<file path="src/rtl/toggle_cover_detect.sv">
// Toggle-coverage edge detector: one-shot per-bit pulse once a probe bit has
// been seen rising and falling since reset/clear, plus running covered count.
module toggle_cover_detect #(
  parameter int WIDTH = 58,
  parameter int CNT_W = $clog2(WIDTH + 1)
) (
  input  logic             clock,
  input  logic             reset,
  input  logic             en,
  input  logic             clear,
  input  logic [WIDTH-1:0] sig,
  output logic [WIDTH-1:0] valid,
  output logic [CNT_W-1:0] covered_cnt,
  output logic             all_covered
);

  localparam logic [CNT_W-1:0] LP_FULL = CNT_W'(WIDTH);

  logic [WIDTH-1:0] r_prev;
  logic [WIDTH-1:0] r_rose;
  logic [WIDTH-1:0] r_fell;
  logic [WIDTH-1:0] r_done;
  logic [WIDTH-1:0] r_valid;
  logic             r_armed;
  logic [CNT_W-1:0] r_cnt;
  logic             r_all;

  logic [WIDTH-1:0] w_rise;
  logic [WIDTH-1:0] w_fall;
  logic [WIDTH-1:0] w_rose_n;
  logic [WIDTH-1:0] w_fell_n;
  logic [WIDTH-1:0] w_newly;
  logic [CNT_W-1:0] w_cnt_n;

  function automatic logic [CNT_W-1:0] f_popcount(input logic [WIDTH-1:0] v);
    logic [CNT_W-1:0] s;
    s = '0;
    for (int i = 0; i < WIDTH; i++) s = s + CNT_W'(v[i]);
    return s;
  endfunction

  // The done mask bounds the count at WIDTH, so no saturation is needed here.
  always_comb begin
    w_rise   = sig & ~r_prev;
    w_fall   = ~sig & r_prev;
    w_rose_n = r_rose | w_rise;
    w_fell_n = r_fell | w_fall;
    w_newly  = w_rose_n & w_fell_n & ~r_done;
    w_cnt_n  = r_cnt + f_popcount(w_newly);
  end

  always_ff @(posedge clock or negedge reset) begin
    if (!reset) begin
      r_prev  <= '0;
      r_rose  <= '0;
      r_fell  <= '0;
      r_done  <= '0;
      r_valid <= '0;
      r_armed <= 1'b0;
      r_cnt   <= '0;
      r_all   <= 1'b0;
    end else if (clear) begin
      // prev is kept: the next enabled cycle re-baselines anyway
      r_rose  <= '0;
      r_fell  <= '0;
      r_done  <= '0;
      r_valid <= '0;
      r_armed <= 1'b0;
      r_cnt   <= '0;
      r_all   <= 1'b0;
    end else if (!en) begin
      r_valid <= '0;
      r_armed <= 1'b0;
    end else if (!r_armed) begin
      // Baseline cycle: transitions seen across a disabled window are discarded
      r_prev  <= sig;
      r_armed <= 1'b1;
      r_valid <= '0;
    end else begin
      r_prev  <= sig;
      r_rose  <= w_rose_n;
      r_fell  <= w_fell_n;
      r_done  <= r_done | w_newly;
      r_valid <= w_newly;
      r_cnt   <= w_cnt_n;
      r_all   <= (w_cnt_n == LP_FULL);
    end
  end

  assign valid       = r_valid;
  assign covered_cnt = r_cnt;
  assign all_covered = r_all;

endmodule

</file>
<file path="config.mk">
export PLATFORM = ihp-sg13g2
export DESIGN_NAME = toggle_cover_detect
export DESIGN_NICKNAME = d
export VERILOG_FILES = /design/src/rtl/toggle_cover_detect.sv
export SDC_FILE = /design/constraint.sdc
export NUM_CORES = 1
export LEC_CHECK = 0
export BUFFER_PORTS_ARGS = -buffer_cell sg13g2_buf_2
export CORE_ASPECT_RATIO = 1.75
export CORE_MARGIN = 25
export CORE_UTILIZATION = 40
export CTS_CLUSTER_DIAMETER = 30
export DETAILED_ROUTE_END_ITERATION = 10
export PLACE_DENSITY = 0.62
export SYNTH_ARGS = -nofsm -noshare
export SYNTH_HDL_FRONTEND = slang
export SYNTH_SLANG_ARGS = --single-unit
export TNS_END_PERCENT = 1
</file>
<file path="constraint.sdc">
create_clock -name clock -period 7.2 [get_ports clock]
set_input_delay 1.44 -clock clock [delete_from_list [all_inputs] [get_ports clock]]
set_output_delay 1.44 -clock clock [all_outputs]
set_load 0.02 [all_outputs]
</file>
Word level (Yosys, flattened, before mapping)
Cells that the tools add are included.

word-level totals
  register bits after elaboration = 298
  input port bits = 62
  output and inout port bits = 65
  word-level logic and storage cells = 102

operators by class
  $add $sub $neg = 58
  equal/unequal tests = 1
  muxes and demuxes = 20
  bitwise logic cells = 11
  reductions and logical operators = 4

operators with widths
  operator            count
  $mux 58             12
  $add 6x1->6         52
  $and 58x58->58      4
  $not 58->58         3
  $or 58x58->58       3
  $mux 6              3
  $add 5x1->6         1
  $add 6x6->6         1
  $eq 6x6->1 const B  1
  $add 4x1->5         1
  $mux 1              5
  $add 3x1->4         1
  $reduce_and 2->1    2
  $reduce_bool 2->1   2
  $add 2x1->3         1
  $add 1x1->2         1
  $not 1->1           1

Depth between registers and ports, before layout
Gate-level depths: netlist of the first run.

  word-level depth = 67
  depth in mapped cells = 25
  mapped depth without buffers = 21

Worst setup path before layout of the first run
OpenSTA, ideal clock, no wires.

  path kind = input port to flip-flop
  start point = in sig[24]
  end point = reg r_all, in the netlist all_covered
  library setup time = 128 ps
  arrival = 4459 ps
  data required time = 7072 ps
  setup slack = 2613 ps
  stages = 23
  buffers on the path = 2
  path through = nor2b_2 -> nand3b_1 -> nand2_2 -> xnor2_1 -> xnor2_1 -> xnor2_1 -> mux2_1 -> or3_1 -> buf_1 -> a21oi_1 -> or2_1 -> buf_1 -> nand2_1 -> mux2_1 -> nand4_1 -> xnor2_1 -> a21oi_2 -> o21ai_1 -> a21oi_2 -> xnor2_1 -> nor4_1 -> nand3b_1 -> o21ai_1

on the way
  longest elaborated chain between the ends = 44
  elaborated cells on any way between the ends = 46
  those cells by class = 35 x add/sub; 1 x eq/ne; 3 x mux; 7 x bitwise

ends and longest elaborated chain
  item                            RTL line  RTL
  start, declared                 11        input logic [WIDTH-1:0] sig,
  $not 58->58                     45        w_fall = ~sig & r_prev;
  $and 58x58->58                  45
  $or 58x58->58                   47        w_fell_n = r_fell | w_fall;
  $and 58x58->58 * (2 in series)  48        w_newly = w_rose_n & w_fell_n & ~r_done;
  $add 6x1->6 * (34 in series)    38        for (int i = 0; i < WIDTH; i++) s = s + CNT_W'(v[i]);
  $add 6x6->6 *                   49        w_cnt_n = r_cnt + f_popcount(w_newly);
  $eq 6x6->1 *                    86        r_all <= (w_cnt_n == LP_FULL);
  $mux 1 *                        74        end else if (!r_armed) begin
  $mux 1 *                        71        end else if (!en) begin
  $mux 1 *                        62        end else if (clear) begin
  end signal, assigned            86
  end, declared                   26        logic r_all;

Mark *: on every way between the ends. The rest lies on a longest branch, timed or not. The select of a mux whose other input is x is not followed.
A chain may end at the register's enable or synchronous reset.

Worst setup path after layout of the first run
  start point = in sig[22]
  end point = reg r_all, in the netlist all_covered

on the way
  longest elaborated chain between the ends = 46
  elaborated cells on any way between the ends = 48
  those cells by class = 37 x add/sub; 1 x eq/ne; 3 x mux; 7 x bitwise

ends and longest elaborated chain
  item                            RTL line
  $not 58->58                     45
  $and 58x58->58                  45
  $or 58x58->58                   47
  $and 58x58->58 * (2 in series)  48
  $add 6x1->6 * (36 in series)    38
  $add 6x6->6 *                   49
  $eq 6x6->1 *                    86
  $mux 1 *                        74
  $mux 1 *                        71
  $mux 1 *                        62

Marks and branches as above.

==> impl.org, run 1 <==
** GRT
- The first global-routing pass estimated between 80 and 90 mm of wire.
- Number of global-route vias before repair :: 12200
- Summed over all layers, the global routing overflow is 0.
- Entering global routing, the biggest net connects 17 pins.
- Number of antenna violations at the first check in global routing :: 0
- Across every metal layer, demand over resource in global routing totals 7.32%.

** Power and ir drop
- LEAKAGE :: ~2400 nW
- Dividing total power by cell area gives a power density of 156 mW/mm^2.
- Maximum ir drop on the vdd rail :: 0.00326 V
- Total Power Consumption :: 5.19 mW

** Yosys
- Of all cell types, the one taking the most synthesized area is sg13g2_dfrbpq_1.
- Cell types with the largest area share after synthesis :: sg13g2_dfrbpq_1 53%, sg13g2_a21oi_1 7.0%, sg13g2_nor2_1 4.6%
- The synthesized netlist contains 32 unique library cells.
- The share of synthesized area in the top cell type comes to 53.0%.
- Synthesized net count :: between 1500 and 2000
- Post-synthesis area per instance :: ~17 sq um
- Most common library cells after synthesis :: 298 x sg13g2_dfrbpq_1, 212 x sg13g2_a21oi_1, 175 x sg13g2_nor2_1, 140 x sg13g2_nor2b_1, 108 x sg13g2_nand2_1
- For this run, the number of Yosys warnings is 1.
- The most common cell in the synthesized netlist is sg13g2_dfrbpq_1.
- Summing the sequential cell areas from Yosys gives 53.0% of the chip area.
- Commonest register cell after synthesis :: sg13g2_dfrbpq_1
- In this run the cell area of the synthesized design comes to 0.0275 sq mm.
- Synthesis handed over a netlist of approximately 1600 instances.
- Register bit total from synthesis :: 298

** Route
- DRC violation count after routing :: 0
- For this run, the detailed router's first-pass iteration total came to 4.
- The detailed router put a total of about 31 mm of wire on Metal2.
- Routed wire length on Metal4 :: 1.08 mm
- Detail Route Metal3 WL :: 22.5 mm
- First-iteration detailed-routing DRC count :: 623
- In the routed layout, each cell is associated on average with a via count of between 6 and 7.
- Signal routing reaches up to Metal4.
- Routed wire length :: 55.0 mm
- The count of nets left with antenna violations once routing finished came out at 0.
- Dividing the detail-routed wire length by the instance count gives just under 30 um.
- Via count :: between 10000 and 15000

** Finish
- The multi-input combinational cells in the finished layout cover a total of around 0.012 sq mm.
- Number of standard cells in the layout, taps in and fillers out :: 1903
- Cells fill 49.0% of the core in the end.
- The repair_antennas step left the layout with diodes totalling 0.
- Fraction of layout instances using a drive strength above 1 :: 13.5%
- From synthesis to final layout, the design area changed by 21.2%.
- Combined flip-flop and latch cell area :: 0.0146 sq mm
- The layout has 3870 filler cells.
- Final layout net count :: between 1500 and 2000

** Placed design
- Input and output buffers added on the ports amount to 126.
- Prior to clock tree synthesis, the placed netlist has a worst setup slack of about 2.0 ns.
- Final weighted congestion of routability-driven global placement :: 0.501
- Number of cells in the design after placement :: 1777
- Once detailed placement completed, the half-perimeter wirelength came to 42.5 mm.

** Floorplan
- Number of placed I/O pins :: 127
- The die covers just under 0.1 sq mm.
- In this run the standard cell core region covers 0.0680 sq mm.
- Standard-cell row count :: 91
- Starting density of the core :: 40.5%
- Vert. Die Dim :: a little under 400 um
- The flow inserted 0 tap cells.
- The die is 248 um wide.

** STA
- Of the available clock period, the critical path in the final layout requires 67.6%.
- Timing would allow up to just over 0.2 GHz.
- The number of pins exceeding their max-slew limit in the final report was 0.
- The max-fanout violation count was 1.
- Setup repair after global routing missed its margin :: false
- Setup violations remaining at the end of the flow were counted as 0.
- Final worst path period need :: 4.87 ns
- The worst path meets setup with 2.33 ns of slack.
- Final hold violation count :: 0
- Maximum clock skew at final layout :: 0.0165 ns
- Setup TNS :: 0 ns
- In this run the tightest slew margin relative to its limit is 83.1%.
- Slew at the pin closest to its max-slew limit :: 0.424 ns

** Clocking
- Post-CTS setup buffers :: 0
- Clock insertion delay at the later pin of the skew report :: 0.32 ns
- TritonCTS built the clock tree.
- Number of CTS-inserted buffers :: 81
- # clock sinks :: 298
- After clock tree synthesis, the clock-pin slew on the worst setup and hold paths is 0.02 ns.
- Maximum count of clock buffers along a single path :: 3
- CTS root buf :: sg13g2_buf_16
- Resize count post-CTS :: 0
- CTS built an H-tree with a depth of 4.
- The number of hold buffers added after CTS was 0.

** Worst setup path
- At the worst endpoint, the required time is 7.39 ns.
- By startpoint and endpoint, the worst setup path is classified as input port to flip-flop.
- STA classifies the critical path endpoint as a flip-flop.
- The signal on the critical path passes through buf_2 -> nor2b_1 -> o21ai_1 -> nand2_1 -> xnor2_1 -> xnor2_1 -> xnor2_1 -> mux2_1 -> o21ai_1 -> and3_1 -> or2_1 -> nand2_1 -> mux2_1 -> nand4_1 -> xnor2_1 -> a21oi_2 -> o21ai_1 -> a21oi_2 -> xnor2_1 -> nor4_1 -> nand3b_1 -> o21ai_1.
- Critical path startpoint category :: input port
- Together, buffers and inverters on the worst path number 1.
- Among cell families on the critical path, the largest total delay comes from XOR/XNOR gates.
- The largest single stage delay on the critical path is 0.38 ns.
- Arrival time of data at the critical path endpoint :: 5.06 ns
- Maximum fanout encountered on the critical timing path :: 7
- Most common cell on crit path :: sg13g2_xnor2_1
- The slowest stage of the critical path is the sg13g2_xnor2_1 cell.

** Min path
- The min-delay analysis places its worst path in the category flip-flop to flip-flop.

** Flow run
- Number of maximum-capacitance violations :: 0

** Run status
- The flow ran to the end, but the final reports show violations.
- Violations in the final reports :: max-fanout violations
## cells in the final DEF, fill, tap and decap left out, drive strengths merged
master  synthesis  final
a21o           83     83
a21oi         216    216
a221oi         19     19
a22oi          18     18
and2           52     52
and3            3      3
and4            2      2
buf            62    332
dfrbpq        298    298
inv            27     56
mux2           63     63
nand2         110    110
nand2b         33     33
nand3          20     20
nand3b         10     10
nand4          17     17
nor2          175    175
nor2b         145    145
nor3           11     11
nor4            6      6
o21ai         101    101
or2            18     18
or3             9      9
or4             2      2
xnor2          83     83
xor2           21     21
## per-stage QoR
stage / hold WS, ns / cell area, sq um
floorplan: 0.260 / 27500
global placement: 0.271 / 29000
detailed placement: 0.275 / 29000
CTS: 0.281 / 33300
global route: 0.291 / 33300
finish: 0.277 / 33300
## worst reg2reg max path, stage delays in order, from the launching register on
cell	delay [ns]
sg13g2_dfrbpq_1	0.19
sg13g2_nor2b_1	0.09
sg13g2_o21ai_1	0.18
sg13g2_nand2_1	0.13
sg13g2_xnor2_1	0.14
sg13g2_xnor2_1	0.27
sg13g2_xnor2_1	0.38
sg13g2_mux2_1	0.25
sg13g2_o21ai_1	0.18
sg13g2_and3_1	0.18
sg13g2_or2_1	0.12
sg13g2_nand2_1	0.13
sg13g2_mux2_1	0.17
sg13g2_nand4_1	0.14
sg13g2_xnor2_1	0.26
sg13g2_a21oi_2	0.12
sg13g2_o21ai_1	0.15
sg13g2_a21oi_2	0.15
sg13g2_xnor2_1	0.14
sg13g2_nor4_1	0.20
sg13g2_nand3b_1	0.12
sg13g2_o21ai_1	0.09
## report_power, final
part / internal, mW / total (mW) / switching, mW
Clock: 1.85 / 2.54 / 0.686
Sequential: 2.32 / 2.35 / 0.0296
Combinational: 0.130 / 0.297 / 0.167
Total: 4.30 / 5.19 / 0.883
## metal layers
layer / vias up / GRT usage [%]
Metal5: - / 0
Metal1: 6309 / -
Metal4: 0 / 0.0173
Metal2: 5567 / 19.3
Metal3: 185 / 10.8
## registers in the layout (all words and copies together) (netlist names)
register and cells:
r_rose 58, r_done 58, all_covered 1, r_prev 58
covered_cnt 6, r_fell 58, valid 58, r_armed 1
## kinds of logic (layout without fill, tap and decap cells)
family	count (synthesis)	in the layout	synth area share (%)
flip-flops	298	298	53.0
buffers and inverters	89	388	2.23
XOR/XNOR	104	104	5.48
multiplexers	63	63	4.15
AND/OR/NAND/NOR	613	613	19.0
AO/OA/AOI/OAI	437	437	16.1
## layout make-up
class	instances	area share, %
sequential	298	43.8
multi-input combinational	1217	36.9
clock buffer	97	12.4
timing repair buffer	235	5.80
clock inverter	29	0.658
inverter	27	0.441
## worst paths after layout
kind | startpoint | to | slack [ns] | depth (start not counted)
max reg2reg | r_prev[22] | all_covered | 3.28 | 21
max in group asynchronous | reset | r_fell[48] | 4.26 | 7
min in group asynchronous | reset | r_rose[22] | 1.38 | 1
min reg2reg | r_rose[24] | r_rose[24] | 0.28 | 2
max | sig[22] | all_covered | 2.33 | 22
min | r_rose[24] | r_rose[24] | 0.28 | 2
Power figures use the tool's default switching activity.
==> run 2, diff against run 1 <==
--- a/config.mk
+++ b/config.mk
@@ -11,7 +11,7 @@
 export CORE_UTILIZATION = 40
 export CTS_CLUSTER_DIAMETER = 30
 export DETAILED_ROUTE_END_ITERATION = 10
-export PLACE_DENSITY = 0.62
+export PLACE_DENSITY = 0.65
 export SYNTH_ARGS = -nofsm -noshare
 export SYNTH_HDL_FRONTEND = slang
 export SYNTH_SLANG_ARGS = --single-unit
==> constraint.sdc (replaced) <==
create_clock -name clock -period 4.1 [get_ports clock]
set_input_delay 0.82 -clock clock [delete_from_list [all_inputs] [get_ports clock]]
set_output_delay 0.82 -clock clock [all_outputs]
set_load 0.02 [all_outputs]
==> run 2 against run 1 <==
Effect of this change:
- the run still ends with max-fanout violations unresolved
- combinational power increased by 88%
- core utilization increased by 0.97 points
- first-iteration DRC count increased by 20%
- worst hold slack improved by 0.0025 ns
- register-to-register slack got worse by 2.8 ns
- sequential share of layout area decreased by 0.85 points
- largest cell class unchanged
- highest routed layer unchanged
==> impl.org, run 2 (synthesized netlist as in run 1, its figures left out) <==
** Run status
- The flow ran to the end, but the final reports show violations.
- The final reports fail on max-fanout violations.

** Placed design
- Number of port buffers :: 126
- Number of cells in the design after placement :: 1863
- At the end of routability-driven placement, the weighted congestion stood at 0.500.
- HPWL after detailed placement :: 44.2 mm

** Clocking
- CTS tree :: built
- In this run the deepest clock path goes through 3 buffers.
- The number of clock buffers added by TritonCTS is 80.
- Post-cts hold buffer count :: 0
- Deepest level of the CTS H-tree :: 4
- Post-CTS setup buffers :: 0
- # clock sinks :: between 200 and 300
- In this run, post-CTS repair resized a total of 0 instances.
- Clock transition at the registers of the reported paths :: 0.02 ns
- Clock insertion delay at the later pin of the skew report :: 0.33 ns
- The tree is rooted in a sg13g2_buf_16.

** Power and ir drop
- LEAKAGE :: 2370 nW
- In this run the power density over the cells is 266 mW/mm^2.
- Switching power :: between 1.5 and 2 mW
- The internal portion of the total power is 7.51 mW.
- Sequential group share of total power :: a little under half
- Switch share :: 17.1%
- Across the VDD grid, the largest voltage drop is 0.00576 V.
- The clock network burns 48.3% of the power.
- In this run, the combinational gates consume 6.1% of the power.

** Worst setup path
- For this run, the slowest stage of the critical path takes 0.27 ns.
- The number of buffers and inverters on the critical path is 2.
- Arrival time of data at the critical path endpoint :: roughly 4.1 ns
- Crit path capture type :: flip-flop
- The worst setup path is of the input port to flip-flop kind.
- Walking the worst path, the cells encountered are buf_2 -> nor2b_1 -> nand2_1 -> a221oi_1 -> or3_1 -> and2_1 -> xor2_1 -> a21oi_1 -> or4_1 -> a21o_1 -> and3_1 -> nor3_1 -> buf_1 -> or3_1 -> and2_1 -> xnor2_1 -> a21oi_2 -> o21ai_1 -> a21oi_2 -> xnor2_1 -> nor4_1 -> nand3b_1 -> o21ai_1.
- Data on the critical path is required at its endpoint by 4.29 ns.
- Critical path startpoint category :: input port
- The largest individual stage delay along the critical path comes from the cell sg13g2_a221oi_1.
- Largest delay contributor family on the critical path :: simple AND/OR/NAND/NOR gates
- Maximum fanout encountered on the critical timing path :: 6

** STA
- Derived from the worst setup path, the maximum achievable clock frequency is 0.255 GHz.
- Final worst path period need :: 3.93 ns
- The number of pins exceeding their max-slew limit in the final report was 0.
- Slew at the pin closest to its max-slew limit :: 0.501 ns
- Setup TNS :: 0 ns
- Pins over their fanout limit :: 1
- Maximum clock skew at final layout :: 0.0345 ns
- Headroom to the max-slew limit came out at 80.0%.
- Final hold violation count :: 0
- Hold Slack :: 0.280 ns
- Setup repair after global routing left no endpoint under its margin.
- Total of endpoints with negative setup slack in the final report :: 0
- Share of the cycle needed by the critical path after routing :: between 90% and 100%

** Finish
- The repair_antennas step left the layout with diodes totalling 0.
- Fraction of layout instances using a drive strength above 1 :: 13.2%
- The final layout contains 2014 nets.
- After the flow finishes, the layout carries non-filler instances totaling 1995.
- Leaving out fill and tap cells, the most frequent cells in the layout are 298 x sg13g2_dfrbpq_1, 212 x sg13g2_a21oi_1, 191 x sg13g2_buf_1.
- Area added between synthesis and finish :: 23.6%
- Leaving out fill and tap cells, the most frequent cell in the layout is sg13g2_dfrbpq_1.

** Route
- Detailed-route wire length per cell :: 28.4 um
- In the routed layout, each cell is associated on average with a via count of 6.23.
- Post-route ant nets :: 0
- First drt pass iteration count :: 5
- The routed design has ~57 mm of wire.
- The routed layout has 12400 vias.
- The first routing iteration left 748 violations.
- DRC violation count after routing :: 0

** GRT
- The total overflow left after global routing is 0.
- Wire length of the first global-routing pass :: between 80 and 90 mm
- Tot GR Track Use :: 7.51%
- The via count of the first global-routing pass came to about 12000.
- Pin count of the biggest net entering global routing :: 17
- Number of antenna violations at the first check in global routing :: 0

** Floorplan
- For this configuration, the core starts out at a cell density of 40.5%.
- The floorplan step defined a die boundary enclosing 0.0986 sq mm.
- The floorplan step set the die height to roughly 400 um.
- The initialized floorplan defines 91 standard-cell rows.
- The flow inserted 0 tap cells.
- Die Width :: between 200 and 250 um
- Placeable Area :: 0.0680 sq mm
- For this design the top-level I/O count stands at 127.

** Flow run
- Number of maximum-capacitance violations :: 0

** Min path
- In this run the worst hold path is classified as flip-flop to flip-flop.
[run 2: cell types whose count changed in the layout (fill, tap and decap cells not counted), moves of 2 or more]
cell          change
sg13g2_inv_1      +2
sg13g2_buf_4      +3
sg13g2_buf_8      -2
sg13g2_inv_2      +2
sg13g2_buf_2      +6
sg13g2_buf_1     +82
[run 2: final cells by class]
type	instances	area, sq um
clock inverters	32	234
clock buffers	93	4040
flip-flops and latches	298	14600
multi-input cells	1217	12300
fillers	3809	34000
repair buffers	328	2670
inverters	27	147
[run 2: worst min-delay path: cells and delay by family (launching register included)]
kind               cells  cell delay [ns]
DFF                    1             0.17
AOI/OAI and AO/OA      1             0.04
and+or+nand+nor        1             0.03
[run 2: worst paths after layout]
kind / cells past startpoint / to / slack (ns) / from
min in group asynchronous: 1 / r_rose[27] / 0.80 / reset
setup / recovery: 23 / all_covered / 0.17 / sig[32]
setup reg to reg: 22 / all_covered / 0.52 / r_prev[2]
max in group asynchronous: 5 / valid[2] / 2.31 / reset
hold reg to reg: 2 / r_rose[27] / 0.28 / r_rose[27]
hold / removal: 2 / r_rose[27] / 0.28 / r_rose[27]
[run 2: metrics by stage]
step / util [%] / instance area [sq um] / setup WS, ns / power (mW)
after floorplan: - / 27500 / 0.133 / 4.51
after global placement: 43.6 / 29700 / -0.0586 / 4.70
after detailed placement: 43.6 / 29700 / -0.113 / 4.71
after CTS: 49.9 / 33900 / 0.293 / 9.10
after global routing: 50.0 / 34000 / 0.0000440 / 9.30
final: 50.0 / 34000 / 0.172 / 9.06
[run 2: layer usage]
metal / up-vias / GRT usage (%) / wire length (um)
Metal5: - / 0 / 0
Metal4: 0 / 0.0690 / 1500
Metal3: 234 / 10.7 / 22400
Metal2: 5693 / 20.2 / 32800
Metal1: 6511 / - / -
[run 2: power groups by stage]
stage          Clock (mW)  Sequential [mW]  Combinational, mW
2_1_floorplan           0             4.15              0.360
3_3_place_gp            0             4.15              0.542
3_5_place_dp            0             4.16              0.553
4_1_cts              4.41             4.13              0.558
5_1_grt              4.55             4.14              0.616
6_report             4.37             4.13              0.557
==> run 3, diff against run 2 <==
--- a/config.mk
+++ b/config.mk
@@ -11,7 +11,9 @@
 export CORE_UTILIZATION = 40
 export CTS_CLUSTER_DIAMETER = 30
 export DETAILED_ROUTE_END_ITERATION = 10
-export PLACE_DENSITY = 0.65
+export PLACE_DENSITY = 0.62
+export SKIP_CTS_REPAIR_TIMING = 1
+export SKIP_LAST_GASP = 1
 export SYNTH_ARGS = -nofsm -noshare
 export SYNTH_HDL_FRONTEND = slang
 export SYNTH_SLANG_ARGS = --single-unit
==> constraint.sdc (replaced) <==
create_clock -name clock -period 4.7 [get_ports clock]
set_input_delay 0.94 -clock clock [delete_from_list [all_inputs] [get_ports clock]]
set_output_delay 0.94 -clock clock [all_outputs]
set_load 0.02 [all_outputs]
==> run 3 against run 2 <==
Effect of this change:
- the run still ends with max-fanout violations unresolved
- highest routed layer is now Metal5
- routed wire length decreased by 1.7%
- worst hold slack about the same
- global-route usage decreased by 0.14 points
- register-to-register slack improved by 0.22 ns
- flip-flop and latch count unchanged
==> impl.org, run 3 (synthesized netlist as in run 1, its figures left out) <==
** Flow run
- Number of maximum-capacitance violations :: 0

** STA
- Timing would allow up to 0.226 GHz.
- Setup repair after global routing missed its margin :: false
- Of the available clock period, the critical path in the final layout requires a little over nine tenths.
- For the pin with the worst max-slew slack, the measured transition is 0.479 ns.
- After layout, the minimum clock period comes to 4.42 ns.
- The number of hold violations in the final report came to 0.
- Setup violations remaining at the end of the flow were counted as 0.
- Tightest slew margin relative to the limit :: 80.9%
- For the final routed database, the setup TNS stands at 0 ns.
- The max-fanout violation count came to 1.
- Number of pins exceeding their max-slew limit in the final report :: 0
- Clock skew on the completed layout was measured at 0.00844 ns.

** Worst setup path
- Arrival time of data at the critical path endpoint :: 4.60 ns
- WS Path Type :: input port to flip-flop
- Maximum fanout encountered on the critical timing path :: 7
- Together, buffers and inverters on the worst path number 1.
- Largest delay contributor family on the critical path :: XOR/XNOR gates
- The worst setup path is captured at a flip-flop.
- For the worst setup path, the data required time is 4.87 ns.
- The largest individual stage delay along the critical path comes from the cell sg13g2_xnor2_1.
- Most common cell on crit path :: sg13g2_xnor2_1
- Worst stage delay on the critical path :: about 0.39 ns
- Critical path startpoint category :: input port
- Cell-by-cell listing of the critical path :: buf_2 -> nor2b_2 -> nand3b_1 -> nand2_1 -> xnor2_1 -> xnor2_1 -> xnor2_1 -> mux2_1 -> o21ai_1 -> a21oi_1 -> or2_1 -> nor2_1 -> mux2_1 -> nand4_1 -> xnor2_1 -> a21oi_2 -> o21ai_1 -> a21oi_2 -> xnor2_1 -> nor4_1 -> nand3b_1 -> o21ai_1

** Placed design
- HPWL after detailed placement :: 43.6 mm
- Number of port buffers :: 126
- Cell Area, Placed :: a little under 0.03 sq mm
- Final weighted congestion of routability-driven global placement :: 0.499

** Clocking
- TritonCTS built the clock tree.
- The later pin in the worst-skew pair is clocked with a latency of 0.32 ns.
- Number of CTS-inserted buffers :: 80
- Clock tree synthesis found a total of 298 sinks.
- Deepest level of the CTS H-tree :: 4
- CTS root buf :: sg13g2_buf_16
- Maximum count of clock buffers along a single path :: 3
- Clock transition at the registers of the reported paths :: 0.02 ns

** Power and ir drop
- IR analysis of the VDD net gives a maximum drop of 0.00343 V.
- Power spread over the standard cell area amounts to 234 mW/mm^2.
- In this run the static leakage power is 2400 nW.

** Route
- The first TritonRoute pass finished after 4 iterations.
- Routed wire length :: approximately 56 mm
- DRC violation count after routing :: 0
- Via count :: 12200
- The first routing iteration left 841 violations.
- Detailed-route wire length per cell :: 29.0 um
- In this run the remaining antenna-violating nets after routing total 0.
- After detailed routing, the number of vias per cell comes to 6.36.

** Finish
- The finished cells cover 0.0333 sq mm.
- Area added between synthesis and finish :: 20.9%
- Highest-count cells in the layout ignoring fill and taps :: 298 x sg13g2_dfrbpq_1, 212 x sg13g2_a21oi_1, 175 x sg13g2_nor2_1
- 0 antenna diodes ended up in the layout.
- The final layout contains about 1900 nets.
- In the final layout, the share of cells above drive strength 1 is about an eighth.
- Most common cell after layout, fill and taps aside :: sg13g2_dfrbpq_1

** GRT
- Number of global-route vias before repair :: 12200
- Tot GR Track Use :: 7.37%
- Leftover overflow at the end of global routing :: 0
- The first global-routing pass estimated 84.7 mm of wire.
- Pin count of the biggest net entering global routing :: 17
- Number of antenna violations at the first check in global routing :: 1

** Min path
- Hold Path Class :: flip-flop to flip-flop

** Run status
- Violations in the final reports :: max-fanout violations
- The flow ran to the end, but the final reports show violations.

** Floorplan
- From left edge to right edge, the die measures about 250 um.
- For this configuration, the core starts out at a cell density of 40.5%.
- For this design the top-level I/O count stands at 127.
- Vert. Die Dim :: 397 um
- The flow inserted 0 tap cells.
- Placeable Area :: 0.0680 sq mm
- Die area :: 0.0986 sq mm
- Standard-cell row count :: between 90 and 100
run 3: per-stage QoR:
| stage | setup WS [ns] | total power, mW | instances | util [%] | hold slack (ns) |
|---|---|---|---|---|---|
| floorplan | 0.613 | 3.93 | 1604 | - | 0.260 |
| global placement | 0.109 | 4.07 | 1793 | 42.8 | 0.270 |
| detailed placement | 0.0256 | 4.09 | 1793 | 42.8 | 0.274 |
| CTS | 0.342 | 7.82 | 1915 | 48.9 | 0.280 |
| global route | 0.0257 | 7.99 | 1917 | 48.9 | 0.289 |
| finish | 0.279 | 7.79 | 1917 | 48.9 | 0.280 |
run 3: final timing paths:
path                             from          end  slack (ns)  cells after the start
min reg2reg                r_rose[30]   r_rose[30]        0.28                      2
max                           sig[22]  all_covered        0.28                     22
max reg2reg                r_prev[22]  all_covered        0.74                     21
min                        r_rose[30]   r_rose[30]        0.28                      2
max in group asynchronous       reset   r_fell[39]        2.70                      5
min in group asynchronous       reset   r_rose[33]        0.89                      1
run 3: worst reg2reg max path: stages (launching register included):
cell and delay (ns):
sg13g2_dfrbpq_1 0.20, sg13g2_nor2b_1 0.10, sg13g2_o21ai_1 0.20, sg13g2_nand2_1 0.11
sg13g2_xnor2_1 0.15, sg13g2_xnor2_1 0.28, sg13g2_xnor2_1 0.39, sg13g2_mux2_1 0.25
sg13g2_o21ai_1 0.18, sg13g2_a21oi_1 0.14, sg13g2_or2_1 0.17, sg13g2_nor2_1 0.14
sg13g2_mux2_1 0.14, sg13g2_nand4_1 0.15, sg13g2_xnor2_1 0.27, sg13g2_a21oi_2 0.12
sg13g2_o21ai_1 0.14, sg13g2_a21oi_2 0.14, sg13g2_xnor2_1 0.14, sg13g2_nor4_1 0.18
sg13g2_nand3b_1 0.12, sg13g2_o21ai_1 0.11
run 3: cell type report:
type	instances	area, sq um
Inverter	27	147
Sequential cell	298	14600
Clock inverter	32	252
Fill cell	3862	34700
Multi-Input combinational cell	1217	12300
Clock buffer	90	3910
Timing Repair Buffer	253	2060
run 3: routing by layer:
layer | part of all wire [%] | wire, um | global-route usage [%] | up-vias
Metal1 | - | - | - | 6341
Metal3 | 40 | 22200 | 10.5 | 239
Metal5 | 0.027 | 15 | 0 | -
Metal2 | 57 | 31900 | 19.7 | 5601
Metal4 | 2.8 | 1550 | 0.112 | 3
run 3: where the power goes:
group          total [mW]  switching, mW  internal [mW]
Sequential           3.60         0.0457           3.56
Clock                3.72           1.03           2.69
Combinational       0.465          0.261          0.203
